<file path="src/rtl/pulse_rate_counter.sv">
// Detector front end: synchronises an async pulse line, applies a non-paralyzable
// dead time, counts accepted events per gate window and measures inter-event intervals.
//
// state   | meaning
// --------+-------------------------------------------------------------
// S_IDLE  | enable low; window, accumulator and interval held at zero
// S_ARMED | counting; next rising edge is accepted
// S_DEAD  | dead time after an accept; edges are counted as rejected
module pulse_rate_counter #(
    parameter int GATE_CYCLES = 65536,
    parameter int DEAD_CYCLES = 4,
    parameter int CNT_W       = 16
) (
    input  logic             clk,
    input  logic             rst,
    input  logic             pulse_in,
    input  logic             enable,
    output logic [CNT_W-1:0] count_out,
    output logic             count_valid,
    output logic             overflow,
    output logic [CNT_W-1:0] last_interval,
    output logic [CNT_W-1:0] rejected
);

    localparam int GW = (GATE_CYCLES > 2) ? $clog2(GATE_CYCLES) : 1;
    localparam int DW = $clog2(DEAD_CYCLES + 1);
    localparam logic [CNT_W-1:0] CNT_MAX   = '1;
    localparam logic [GW-1:0]    GATE_LAST = GW'(GATE_CYCLES - 1);
    localparam logic [DW-1:0]    DEAD_LOAD = DW'(DEAD_CYCLES - 1);

    typedef enum logic [1:0] {
        S_IDLE  = 2'd0,
        S_ARMED = 2'd1,
        S_DEAD  = 2'd2
    } state_t;

    state_t r_state;
    state_t w_state_nxt;

    logic             r_s1;
    logic             r_s2;
    logic             r_prev;
    logic [GW-1:0]    r_gate;
    logic [CNT_W-1:0] r_acc;
    logic             r_ovf;
    logic [CNT_W-1:0] r_ivl;
    logic [DW-1:0]    r_dead_cnt;
    logic [CNT_W-1:0] r_count_out;
    logic             r_count_valid;
    logic             r_overflow;
    logic [CNT_W-1:0] r_last_interval;
    logic [CNT_W-1:0] r_rejected;

    logic             w_edge;
    logic             w_run;
    logic             w_accept;
    logic             w_reject;
    logic [CNT_W-1:0] w_acc_nxt;
    logic             w_ovf_nxt;

    assign w_edge = r_s2 & ~r_prev;
    assign w_run  = enable && (r_state != S_IDLE);

    assign w_acc_nxt = (w_accept && (r_acc != CNT_MAX)) ? r_acc + 1'b1 : r_acc;
    assign w_ovf_nxt = r_ovf | (w_accept && (r_acc == CNT_MAX));

    // Dead time counts the accepting cycle, so DEAD lasts DEAD_CYCLES-1 cycles
    // (never fewer than one).
    always_comb begin
        w_state_nxt = r_state;
        w_accept    = 1'b0;
        w_reject    = 1'b0;
        case (r_state)
            S_IDLE: begin
                if (enable) w_state_nxt = S_ARMED;
            end
            S_ARMED: begin
                if (w_edge) begin
                    w_accept    = 1'b1;
                    w_state_nxt = S_DEAD;
                end
            end
            S_DEAD: begin
                if (w_edge) w_reject = 1'b1;
                if (r_dead_cnt <= DW'(1)) w_state_nxt = S_ARMED;
            end
            default: w_state_nxt = S_IDLE;
        endcase
        if (!enable) begin
            w_state_nxt = S_IDLE;
            w_accept    = 1'b0;
            w_reject    = 1'b0;
        end
    end

    always_ff @(posedge clk) begin
        if (rst) begin
            r_state         <= S_IDLE;
            r_s1            <= 1'b0;
            r_s2            <= 1'b0;
            r_prev          <= 1'b0;
            r_gate          <= '0;
            r_acc           <= '0;
            r_ovf           <= 1'b0;
            r_ivl           <= '0;
            r_dead_cnt      <= '0;
            r_count_out     <= '0;
            r_count_valid   <= 1'b0;
            r_overflow      <= 1'b0;
            r_last_interval <= '0;
            r_rejected      <= '0;
        end else begin
            r_state       <= w_state_nxt;
            r_s1          <= pulse_in;
            r_s2          <= r_s1;
            r_prev        <= r_s2;
            r_count_valid <= 1'b0;

            if (w_reject && (r_rejected != CNT_MAX))
                r_rejected <= r_rejected + 1'b1;

            if (!enable)
                r_dead_cnt <= '0;
            else if (w_accept)
                r_dead_cnt <= DEAD_LOAD;
            else if ((r_state == S_DEAD) && (r_dead_cnt != '0))
                r_dead_cnt <= r_dead_cnt - 1'b1;

            if (!w_run) begin
                r_gate <= '0;
                r_acc  <= '0;
                r_ovf  <= 1'b0;
                r_ivl  <= '0;
            end else begin
                if (w_accept) begin
                    r_last_interval <= r_ivl;
                    r_ivl           <= CNT_W'(1);
                end else if (r_ivl != CNT_MAX) begin
                    r_ivl <= r_ivl + 1'b1;
                end

                // The boundary cycle's own event closes out with this window.
                if (r_gate == GATE_LAST) begin
                    r_gate        <= '0;
                    r_count_out   <= w_acc_nxt;
                    r_overflow    <= w_ovf_nxt;
                    r_count_valid <= 1'b1;
                    r_acc         <= '0;
                    r_ovf         <= 1'b0;
                end else begin
                    r_gate <= r_gate + 1'b1;
                    r_acc  <= w_acc_nxt;
                    r_ovf  <= w_ovf_nxt;
                end
            end
        end
    end

    assign count_out     = r_count_out;
    assign count_valid   = r_count_valid;
    assign overflow      = r_overflow;
    assign last_interval = r_last_interval;
    assign rejected      = r_rejected;

endmodule

</file>
<file path="config.mk">
export PLATFORM = ihp-sg13g2
export DESIGN_NAME = pulse_rate_counter
export DESIGN_NICKNAME = d
export VERILOG_FILES = /design/src/rtl/pulse_rate_counter.sv
export SDC_FILE = /design/constraint.sdc
export NUM_CORES = 1
export LEC_CHECK = 0
export BUFFER_PORTS_ARGS = -buffer_cell sg13g2_buf_1
export CORE_MARGIN = 25
export CORE_UTILIZATION = 53
export DETAILED_ROUTE_END_ITERATION = 10
export PLACE_DENSITY_LB_ADDON = 0.2
export SYNTH_ARGS = -nofsm -noshare
export SYNTH_HDL_FRONTEND = slang
export SYNTH_SLANG_ARGS = --single-unit
</file>
<file path="constraint.sdc">
create_clock -name clk -period 1.29 [get_ports clk]
set_input_delay 0.387 -clock clk [delete_from_list [all_inputs] [get_ports clk]]
set_output_delay 0.387 -clock clk [all_outputs]
set_load 0.01 [all_outputs]
</file>
=== Word level (Yosys, flattened, before mapping) ===
Index checks and enable logic that the tools add are counted.
W data, S select, Z words.

* Output and inout bits: 50
* Logic and storage cells: 68
* Register bits: 107
* Input bits: 4

* $lt $le $gt $ge: 1
* Add/sub/neg operators: 5
* Muxes and demuxes: 14
* Equality and inequality tests: 9
* Reductions and logical operators: 18
* Bitwise gates (word level): 5

{| class="wikitable"
|+ Operators by type and width
! operator !! count
|-
| $add A16 B1 Y16 const B || 4
|-
| $ne A16 B16 Y1 const B || 3
|-
| $eq A16 B16 Y1 const B || 2
|-
| $mux W16 || 1
|-
| $reduce_or A3 Y1 || 3
|-
| $mux W1 || 8
|-
| $mux W2 || 4
|-
| $pmux W2 S3 || 1
|-
| $reduce_and A2 Y1 || 3
|-
| $reduce_bool A2 Y1 || 3
|-
| $logic_and A1 B1 Y1 || 5
|-
| $ne A2 B2 Y1 const B || 2
|-
| $reduce_or A2 Y1 || 2
|-
| $le A3 B1 Y1 const B || 1
|-
| $not A1 Y1 || 3
|-
| $reduce_bool A3 Y1 || 1
|-
| $sub A3 B1 Y3 const B || 1
|-
| $eq A2 B1 Y1 const B || 1
|-
| $eq A2 B2 Y1 const B || 1
|-
| $logic_not A2 Y1 || 1
|-
| $and A1 B1 Y1 || 1
|-
| $or A1 B1 Y1 || 1
|}

=== Logic depth before layout (Yosys ltp) ===
Gate-level depths: netlist of the first run.

* Depth after elaboration: 7
* Mapped depth: 9
* Gate-level depth less buffers: 5

=== Worst setup path before layout of the first run ===
OpenSTA, ideal clock, no wires.

* Path type: input to register
* Start: input enable
* End: register r_rejected[12], in the netlist rejected[12]
* Library setup time: 0.124 ns
* Data arrival time: 1.226 ns
* Path slack: -0.060 ns
* Stages: 7
* Data required time: 1.166 ns
* Buffers on the path: 2
* Cell sequence: buf_2 nand3b_1 or4_1 buf_1 nor4_1 xnor2_1 nor2_1

* Longest elaborated chain between the ends: 2

{| class="wikitable"
|+ RTL lines
! what !! line !! text
|-
| start: declaration || 17 || <nowiki>input logic enable,</nowiki>
|-
| $mux W1 || 89 || <nowiki>if (!enable) begin</nowiki>
|-
| $logic_and A1 B1 Y1 || 119 || <nowiki>if (w_reject && (r_rejected != CNT_MAX))</nowiki>
|-
| end signal: assignment || 120 || <nowiki>r_rejected <= r_rejected + 1'b1;</nowiki>
|-
| end: declaration || 52 || <nowiki>logic [CNT_W-1:0] r_rejected;</nowiki>
|}

Every way passes these cells.
A chain may end at the register's enable or synchronous reset.

=== Worst setup path in the final report of the first run ===
* Start: register r_s2
* End: register r_count_out[12], in the netlist count_out[12]

* Longest elaborated chain between the ends: 6

{| class="wikitable"
|+ RTL lines
! what !! line !! text
|-
| start: declaration || 41 || <nowiki>logic r_s2;</nowiki>
|-
| start signal: assignment || 115 || <nowiki>r_s2 <= r_s1;</nowiki>
|-
| $and A1 B1 Y1 || 61 || <nowiki>assign w_edge = r_s2 & ~r_prev;</nowiki>
|-
| $mux W1 || 78 || <nowiki>if (w_edge) begin</nowiki>
|-
| $mux W1 || 73 || <nowiki>case (r_state)</nowiki>
|-
| $mux W1 || 89 ||
|-
| $logic_and A1 B1 Y1 || 64 || <nowiki>assign w_acc_nxt = (w_accept && (r_acc != CNT_MAX)) ? r_acc + 1'b1 : r_acc;</nowiki>
|-
| $mux W16 || 64 ||
|-
| end signal: assignment || 145 || <nowiki>r_count_out <= w_acc_nxt;</nowiki>
|-
| end: declaration || 48 || <nowiki>logic [CNT_W-1:0] r_count_out;</nowiki>
|}

Every way passes these cells.

==> flow_summary.json, run 1 <==
{
  "cp.arrival_ns": 1.50,
  "portBuffers": 53,
  "grt_pass1_vias": 4244,
  "rsz0062_at_grt": "yes",
  "wl_um": 16300,
  "busiest_layer": "Metal2",
  "die_area_mm2": 0.0338,
  "num_rows": 35,
  "worst-setup-path-type": "reg -> reg",
  "skew_ns": 0.00426,
  "syn_inst": 550,
  "area_growth_syn_to_layout_pct": 22.5,
  "hpwl_um": 12700,
  "cts_buffers": 17,
  "worst_slew_pin_slew_ns": 0.209,
  "irDropWorstVdd_mv": 4.74,
  "combPwrFrac_pct": 1.6,
  "vias": 4236,
  "grtUsagemetal2_pct": 17.4,
  "die_h_um": 184,
  "ys_ff_latch": 107,
  "drtIter0Drc": 168,
  "stdcell_count": 792,
  "fin_area_mm2": 0.0116,
  "grt_antenna_before_repair": 0,
  "hp-class": "in -> reg",
  "syn-cell-area_mm2": 0.00950,
  "max_freq_ghz": 0.768,
  "ant_nets": 0,
  "io_pins": 54,
  "grt_pass1_wl_um": 26200,
  "avgSynthCellArea_um2": 17.3,
  "wl_per_cell_um": 20.6,
  "taps": 0,
  "ys_top_cells_by_area": "dfrbpq_1 (55%), nor2_1 (5.3%), nand2_1 (4.9%), a21oi_1 (4.3%), xnor2_1 (4.3%)",
  "grt_max_degree": 17,
  "leakage_uw": 0.417,
  "drive_above_1_share_pct": 8.46,
  "grt_use_metal4_pct": 0.0933,
  "cts_tree": "done",
  "cp.required_ns": 1.48,
  "synth_top_cell_by_area": "dfrbpq_1",
  "fp.coreArea_mm2": 0.0176,
  "fin_ws_ns": -0.0123,
  "worstHoldStart": "pulse_in",
  "synth.yosys.seq_area_share_pct": 55.2,
  "clockPowerShare_pct": 27.4,
  "htreeDepth": 4,
  "drv_fanout": 1,
  "placed_cell_area_mm2": 0.0110,
  "slew_violations": 0,
  "internal_power_uw": 5460,
  "hold_viol_final": 0,
  "clock_latency_ns": 0.33,
  "yosysTopAreaCellShare_pct": 55.2,
  "layout.nets": 793,
  "critPathCaptureType": "register",
  "power.share.switching_pct": 13.8,
  "finalSetupTns_ns": -0.0185,
  "finalCritPeriodShare_pct": 101,
  "layout_min_cycle_time_ns": 1.30,
  "synth_warnings": 1,
  "overflow": 0,
  "drc": 0,
  "diodes": 0,
  "gp_congestion": 0.497,
  "violations": "fanout limit, setup timing",
  "clk_path_buf_depth": 2,
  "yosysUniqueCellTypes": 33,
  "pwr-share-seq_pct": 71.0,
  "post-synth-top-count-cell": "dfrbpq_1",
  "yosys-top-cells-count": "dfrbpq_1 (107), nor2_1 (69), nand2_1 (64)",
  "drt_pass1_iterations": 4,
  "post_drt_via_cell_ratio": 5.35,
  "startpoint_type": "register",
  "dp.cells": 752,
  "cap_violations": 0,
  "metal3_usage_pct": 9.77,
  "cts.sinks": 107,
  "r2r_start": "r_s2",
  "synth_ff_type": "dfrbpq_1",
  "relSlewSlack_pct": 91.7,
  "p_sw_uw": 871,
  "path_clk_slew_ns": 0.04,
  "clock-root-buffer": "buf_4",
  "start_util_pct": 54.0,
  "grt_usage_pct": 6.59,
  "startpoint": "r_s2",
  "cts_hold_buf": 0,
  "cp_max_fo": 4,
  "powerDensity_mw_per_mm2": 544,
  "outcome": "complete, but fails checks",
  "setup_viol": 2,
  "dieWidth_um": 184
}
final timing paths:
| check | end | slack, ns | cells past startpoint |
|---|---|---|---|
| worst max-delay path | count_out[12] | -0.01 | 6 |
| worst min-delay path | r_s1 | 0.21 | 2 |
| worst max register to register | count_out[12] | -0.01 | 6 |
| worst min register to register | r_s2 | 0.27 | 1 |
stage by stage:
stage	utilization, %	setup slack (ns)	hold WS (ns)	power, uW
finish	66.1	-0.0123	0.207	6330
global route	66.1	-0.109	0.188	6520
global placement	62.4	-0.135	0.265	4640
detailed placement	62.4	-0.202	0.266	4640
CTS	64.8	0.0000128	0.193	6380
floorplan	-	-0.00102	0.246	4620
power by group through the flow:
stage / Combinational (uW) / Sequential, uW / Clock (uW)
final: 102 / 4490 / 1740
after floorplan: 80.7 / 4540 / 0
after global routing: 120 / 4490 / 1910
after CTS: 96.5 / 4490 / 1800
after detailed placement: 96.2 / 4540 / 0
after global placement: 94.7 / 4540 / 0
final cells by class:
cell class / count / area (um2)
clock buffer: 17 / 392
clock inverter: 5 / 27.2
fill: 879 / 5950
inverter: 19 / 105
multi-input combinational: 387 / 3900
sequential: 107 / 5250
tie: 107 / 777
timing repair buffer: 150 / 1190
timing repair:
action,CTS,global route
setup endpoints to repair,0,65
gates resized for setup,0,20
setup buffers,0,19
state kept, by name, indices dropped and copies added (netlist names):
register	count
last_interval	16
r_ovf	1
overflow	1
r_acc	16
r_ivl	16
r_gate	16
r_s2	1
count_out	16
r_prev	1
r_dead_cnt	3
rejected	16
r_s1	1
count_valid	1
r_state	2
worst max-delay path, stage by stage, from the launching register on:
cell      delay (ns)
dfrbpq_2        0.19
nand3b_1        0.19
nor4_2          0.22
buf_2           0.14
nand4_1         0.19
and3_1          0.15
nor4_2          0.09
cell families (layout without fill, tap and decap cells):
| kind of cell | count (synthesis) | in the layout | synth area share [%] |
|---|---|---|---|
| AO/OA/AOI/OAI | 67 | 67 | 6.65 |
| multiplexers | 6 | 6 | 1.15 |
| XOR/XNOR | 39 | 39 | 5.96 |
| flip-flops | 107 | 107 | 55.2 |
| AND/OR/NAND/NOR | 275 | 275 | 26.3 |
| other | 1 | 107 | 0.0764 |
| buffers and inverters | 55 | 191 | 4.70 |
layer usage:
metal / vias up / routed length (um)
Metal1: 2312 / -
Metal4: 0 / 431
Metal2: 1841 / 9220
Metal5: - / 0
Metal3: 83 / 6640
placed cells by master (no fill, tap or decap):
cell        n
and4_1      6
or2_1       5
nor4_1      9
dfrbpq_1  104
buf_2      15
and4_2      1
inv_2       1
a21oi_1    44
buf_4       7
o21ai_1    16
or4_1       4
a221oi_1    1
dfrbpq_2    3
nand3b_1    2
buf_1     127
and3_1     14
a21oi_2     1
xor2_1     11
xnor2_1    28
nor2b_1    12
inv_1      23
nand2_2     3
a21o_1      5
or2_2       3
nor2_1     69
nor4_2      9
and2_1     10
nor3_2      6
nand2b_1   10
nand2_1    61
nand3_1    24
buf_8      18
nand4_1    11
tiehi     107
mux2_1      6
nor3_1     16
Power figures use the tool's default switching activity.
==> run 2: changes to the inputs <==
--- a/config.mk
+++ b/config.mk
@@ -10,6 +10,7 @@
 export CORE_UTILIZATION = 53
 export DETAILED_ROUTE_END_ITERATION = 10
 export PLACE_DENSITY_LB_ADDON = 0.2
+export SKIP_LAST_GASP = 1
 export SYNTH_ARGS = -nofsm -noshare
 export SYNTH_HDL_FRONTEND = slang
 export SYNTH_SLANG_ARGS = --single-unit
==> run 2 against run 1 <==
Effect of this change:
- the run still ends with fanout limit, setup timing unresolved
- fmax is essentially flat
- worst hold slack lost 0.0028 ns
- sequential cell count unchanged
- sequential power barely moved
- first-iteration DRC count is 1.2% higher
- clock skew about the same
- register-to-register slack barely moved
- highest routed layer unchanged
- clock-buffer cell count unchanged
==> flow_summary.json, run 2 (same netlist as run 1, synthesis figures left out) <==
{
  "cp_slowest_cell": "nor4_2",
  "clock-root-buffer": "buf_4",
  "drt_pass1_iterations": 4,
  "irDropWorstVdd_mv": 4.75,
  "start_util_pct": 54.0,
  "grt_usage_pct": 6.59,
  "relSlewSlack_pct": 91.7,
  "overflow": 0,
  "fill_cells": 880,
  "drv_fanout": 1,
  "crit_buf_inv": 1,
  "power.share.switching_pct": 13.8,
  "cp.arrival_ns": 1.50,
  "fin_ws_ns": -0.0135,
  "gp_congestion": 0.497,
  "hp-class": "in -> reg",
  "io_pins": 54,
  "wl_um": 16300,
  "crit_chain": "nand3b_1 > nor4_2 > buf_2 > nand4_1 > and3_1 > nor4_2",
  "cp.required_ns": 1.49,
  "final_cell_mix": "buf_1 (127), tiehi (107), dfrbpq_1 (104)",
  "fp.coreArea_mm2": 0.0176,
  "outcome": "complete, but fails checks",
  "p_sw_uw": 872,
  "max_freq_ghz": 0.767,
  "grt_pass1_vias": 4244,
  "cpPeakStageDelay_ns": 0.22,
  "slew_violations": 0,
  "clock_latency_ns": 0.33,
  "layout_commonest_cell": "buf_1",
  "finalCritPeriodShare_pct": 101,
  "cap_violations": 0,
  "grt_pass1_wl_um": 26200,
  "cts_hold_buf": 0,
  "worst-setup-path-type": "reg -> reg",
  "cp_max_fo": 4,
  "grt_max_degree": 17,
  "vias": 4223,
  "pwr-share-seq_pct": 70.9,
  "die_area_mm2": 0.0338,
  "wl_per_cell_um": 20.6,
  "taps": 0,
  "clockPowerShare_pct": 27.4,
  "hpwl_um": 12700,
  "drive_above_1_share_pct": 8.33,
  "setup_viol": 2,
  "htreeDepth": 4,
  "startpoint_type": "register",
  "ant_nets": 0,
  "area_growth_syn_to_layout_pct": 22.4,
  "die_h_um": 184,
  "cts_buffers": 17,
  "rsz0062_at_grt": "yes",
  "internal_power_uw": 5460,
  "cts_tree": "done",
  "leakage_uw": 0.417,
  "clk_path_buf_depth": 2,
  "critPathCaptureType": "register",
  "combPwrFrac_pct": 1.6,
  "grt_antenna_before_repair": 0,
  "diodes": 0,
  "cts.sinks": 107,
  "path_clk_slew_ns": 0.04,
  "layout.nets": 793,
  "drtIter0Drc": 170,
  "dpl_worst_slack_ns": -0.202,
  "multiInputGateArea_mm2": 0.00389,
  "post-route-util_pct": 66.1,
  "worst_slew_pin_slew_ns": 0.209,
  "dieWidth_um": 184,
  "powerDensity_mw_per_mm2": 545,
  "ff_latch_area_mm2": 0.00525,
  "post_drt_via_cell_ratio": 5.33,
  "skew_ns": 0.00418,
  "violations": "fanout limit, setup timing",
  "layout_min_cycle_time_ns": 1.30,
  "portBuffers": 53,
  "crit_top_cell": "nor4_2",
  "drc": 0,
  "cpLargestDelayFamily": "simple AND/OR/NAND/NOR gates",
  "hold_viol_final": 0,
  "num_rows": 35
}
==> run 2: changes by cell type in the layout (fill, tap and decap cells not counted) <==
| cell | delta |
|---|---|
| nor3_1 | +1 |
| nor3_2 | -1 |
==> run 2: path summary, 6_finish.rpt <==
| kind | startpoint | endpoint | slack (ns) | cells past startpoint |
|---|---|---|---|---|
| setup / recovery | r_s2 | count_out[12] | -0.01 | 6 |
| hold / removal | pulse_in | r_s1 | 0.20 | 2 |
| setup reg to reg | r_s2 | count_out[12] | -0.01 | 6 |
| hold reg to reg | r_s1 | r_s2 | 0.28 | 1 |
==> run 2: final cells by class <==
cell class | instances | area share (%)
Clock buffer | 17 | 3.37
Tie cell | 107 | 6.68
Multi-Input combinational cell | 387 | 33.4
Timing Repair Buffer | 150 | 10.3
Inverter | 19 | 0.905
Sequential cell | 107 | 45.1
Clock inverter | 5 | 0.234
==> run 2: power groups by stage <==
stage,sequential [uW],clock [uW],combinational [uW]
6_report,4490,1740,102
4_1_cts,4490,1800,96.5
2_1_floorplan,4540,0,80.7
3_3_place_gp,4540,0,94.7
5_1_grt,4490,1910,120
3_5_place_dp,4540,0,96.2
==> run 2: what timing repair did <==
action                                  4_1_cts  5_1_grt
resized for setup                             0       19
endpoints found under the setup margin        0       65
setup buffers                                 0       19
==> run 2: metrics by stage <==
stage	cells	cell area (um2)	total power [uW]	setup TNS [ns]	hold slack (ns)
after floorplan	656	10300	4620	-0.00102	0.246
after global placement	752	11000	4640	-3.39	0.265
after detailed placement	752	11000	4640	-4.88	0.266
after CTS	774	11400	6380	0	0.193
after global routing	792	11600	6520	-0.986	0.188
final	792	11600	6330	-0.0190	0.204
==> run 2: metal layers <==
layer,GRT usage (%),wire length [um],up-vias
Metal5,0,0,-
Metal4,0.0933,412,0
Metal3,9.77,6670,84
Metal2,17.4,9230,1827
Metal1,-,-,2312
==> run 2: worst reg2reg max path: cells and delay by family, from the launching register on <==
family / cells / stage delay [ns]
buffers and inverters: 1 / 0.14
flip-flops: 1 / 0.19
AND/OR/NAND/NOR: 5 / 0.84
==> run 3: changes to the inputs <==
--- a/config.mk
+++ b/config.mk
@@ -7,7 +7,7 @@
 export LEC_CHECK = 0
 export BUFFER_PORTS_ARGS = -buffer_cell sg13g2_buf_1
 export CORE_MARGIN = 25
-export CORE_UTILIZATION = 53
+export CORE_UTILIZATION = 35
 export DETAILED_ROUTE_END_ITERATION = 10
 export PLACE_DENSITY_LB_ADDON = 0.2
 export SKIP_LAST_GASP = 1
==> run 3 against run 2 <==
Effect of this change:
- the flow finishes with violations (fanout limit)
- sequential share of layout area decreased by 1.4 points
- fmax up 4.1%
- sequential power about the same
- total power up 17%
- sequential cell count is the same
- die area grew 36%
- global-route usage is 1.6 points lower
- worst hold slack improved by 0.032 ns
- critical path type unchanged
- cell area grew 3.3%
- non-clock buffer count decreased by 2
- via count fell by 3.6%
- clock power grew 62%
==> flow_summary.json, run 3 (same netlist as run 1, synthesis figures left out) <==
{
  "outcome": "complete, but fails checks",
  "violations": "fanout limit",
  "num_rows": 43,
  "wl_um": 16800,
  "drv_fanout": 1,
  "crit_top_cell": "buf_4",
  "crit_buf_inv": 3,
  "rsz0062_at_grt": "yes",
  "finalSetupTns_ns": 0,
  "htreeDepth": 4,
  "path_clk_slew_ns": 0.03,
  "powerDensity_mw_per_mm2": 618,
  "grt_max_degree": 17,
  "taps": 0,
  "fin_ws_ns": 0.0374,
  "hp-class": "in -> reg",
  "die_area_mm2": 0.0461,
  "ant_nets": 0,
  "post_drt_via_cell_ratio": 5.15,
  "drc": 0,
  "fp.coreArea_mm2": 0.0267,
  "finalCritPeriodShare_pct": 97.1,
  "cpPeakStageDelay_ns": 0.21,
  "clock_latency_ns": 0.31,
  "worst_r2r_path_depth": 8,
  "setup_viol": 0,
  "crit_chain": "nand3b_1 > buf_4 > nor4_2 > buf_4 > nand4_1 > buf_1 > xnor2_1 > nor2_1",
  "grt_pass1_wl_um": 26700,
  "irDropWorstVdd_mv": 12.8,
  "cts_hold_buf": 0,
  "placed_cell_area_mm2": 0.0111,
  "layout.nets": 791,
  "dieWidth_um": 215,
  "io_pins": 54,
  "cts_tree": "done",
  "drt_pass1_iterations": 4,
  "cts.sinks": 107,
  "grt_pass1_vias": 4280,
  "gp_congestion": 0.517,
  "fin_area_mm2": 0.0120,
  "cpLargestDelayFamily": "simple AND/OR/NAND/NOR gates",
  "ff_latch_area_mm2": 0.00525,
  "r2r_slack_ns": 0.04,
  "cp_slowest_cell": "nor4_2",
  "worstReg2RegEnd": "r_acc[6]",
  "critPathCaptureType": "register",
  "cp.required_ns": 1.48,
  "leakage_uw": 0.966,
  "slew_violations": 0,
  "vias": 4071,
  "whs_path_depth": 2,
  "worst-setup-path-type": "reg -> reg",
  "hold_viol_final": 0,
  "grt_antenna_before_repair": 0,
  "clock-root-buffer": "buf_8",
  "overflow": 0,
  "worst_slew_pin_slew_ns": 0.221,
  "grt_usage_pct": 5.03,
  "start_util_pct": 35.6,
  "diodes": 0,
  "cp_max_fo": 8,
  "die_h_um": 215,
  "area_growth_syn_to_layout_pct": 26.5,
  "cap_violations": 0,
  "dpl_worst_slack_ns": -0.204,
  "cp.arrival_ns": 1.44,
  "max_freq_ghz": 0.798,
  "drtIter0Drc": 141,
  "whs_endpoint": "r_s1",
  "wl_per_cell_um": 21.2,
  "layout_min_cycle_time_ns": 1.25,
  "relSlewSlack_pct": 91.2,
  "skew_ns": 0.0105,
  "worstHoldStart": "pulse_in",
  "hpwl_um": 13200,
  "portBuffers": 53,
  "clk_path_buf_depth": 2,
  "layout_commonest_cell": "buf_1",
  "drive_above_1_share_pct": 8.61,
  "fill_cells": 1612,
  "r2r_start": "r_prev",
  "post-route-util_pct": 45.0,
  "multiInputGateArea_mm2": 0.00386,
  "final_cell_mix": "buf_1 (123), tiehi (107), dfrbpq_1 (101)",
  "startpoint_type": "register",
  "cts_buffers": 17
}
run 3: cell types whose count changed in the layout (fill, tap and decap cells not counted), sizes merged:
cell / change
buf: -2
run 3: timing repair:
action,CTS,global route
endpoints found under the setup margin,14,55
gates resized for setup,1,18
setup buffers,1,8
pin swaps,1,14
cloned,0,0
run 3: where the power goes:
part           total (uW)  internal (uW)  switching [uW]
Combinational         105           26.1            79.2
Sequential           4500           4500            3.17
Clock                2820           1870             953
run 3: layer usage:
| metal | vias up | GRT usage [%] | wire, um |
|---|---|---|---|
| Metal5 | - | 0 | 0 |
| Metal4 | 0 | 0 | 97 |
| Metal3 | 23 | 8.12 | 7080 |
| Metal2 | 1751 | 12.5 | 9590 |
| Metal1 | 2297 | - | - |
run 3: worst max path at each step:
| stage | startpoint | end | cells past startpoint |
|---|---|---|---|
| floorplan | enable | count_out[14] | 6 |
| global placement | enable | r_acc[6] | 8 |
| detailed placement | enable | r_acc[6] | 8 |
| CTS | r_gate[11] | count_out[9] | 6 |
| global route | r_prev | r_acc[6] | 8 |
| finish | r_prev | r_acc[6] | 8 |
run 3: worst reg2reg max path, stage delays in order (launching register included):
cell and delay (ns):
dfrbpq_1 0.17, nand3b_1 0.10, buf_4 0.10, nor4_2 0.21, buf_4 0.18, nand4_1 0.12, buf_1 0.10, xnor2_1 0.09
nor2_1 0.05
run 3: final cells by class:
class	count	share of cell area, %
flip-flops and latches	107	43.7
repair buffers	148	10.4
tie cells	107	6.46
clock buffers	17	6.24
inverters	19	0.876
clock inverters	5	0.226
multi-input cells	387	32.1
run 3: through the flow:
stage | hold slack, ns | std cells | power, uW
floorplan | 0.246 | 656 | 4620
global placement | 0.257 | 759 | 4640
detailed placement | 0.255 | 759 | 4640
CTS | 0.224 | 782 | 7500
global route | 0.221 | 790 | 7650
finish | 0.236 | 790 | 7430
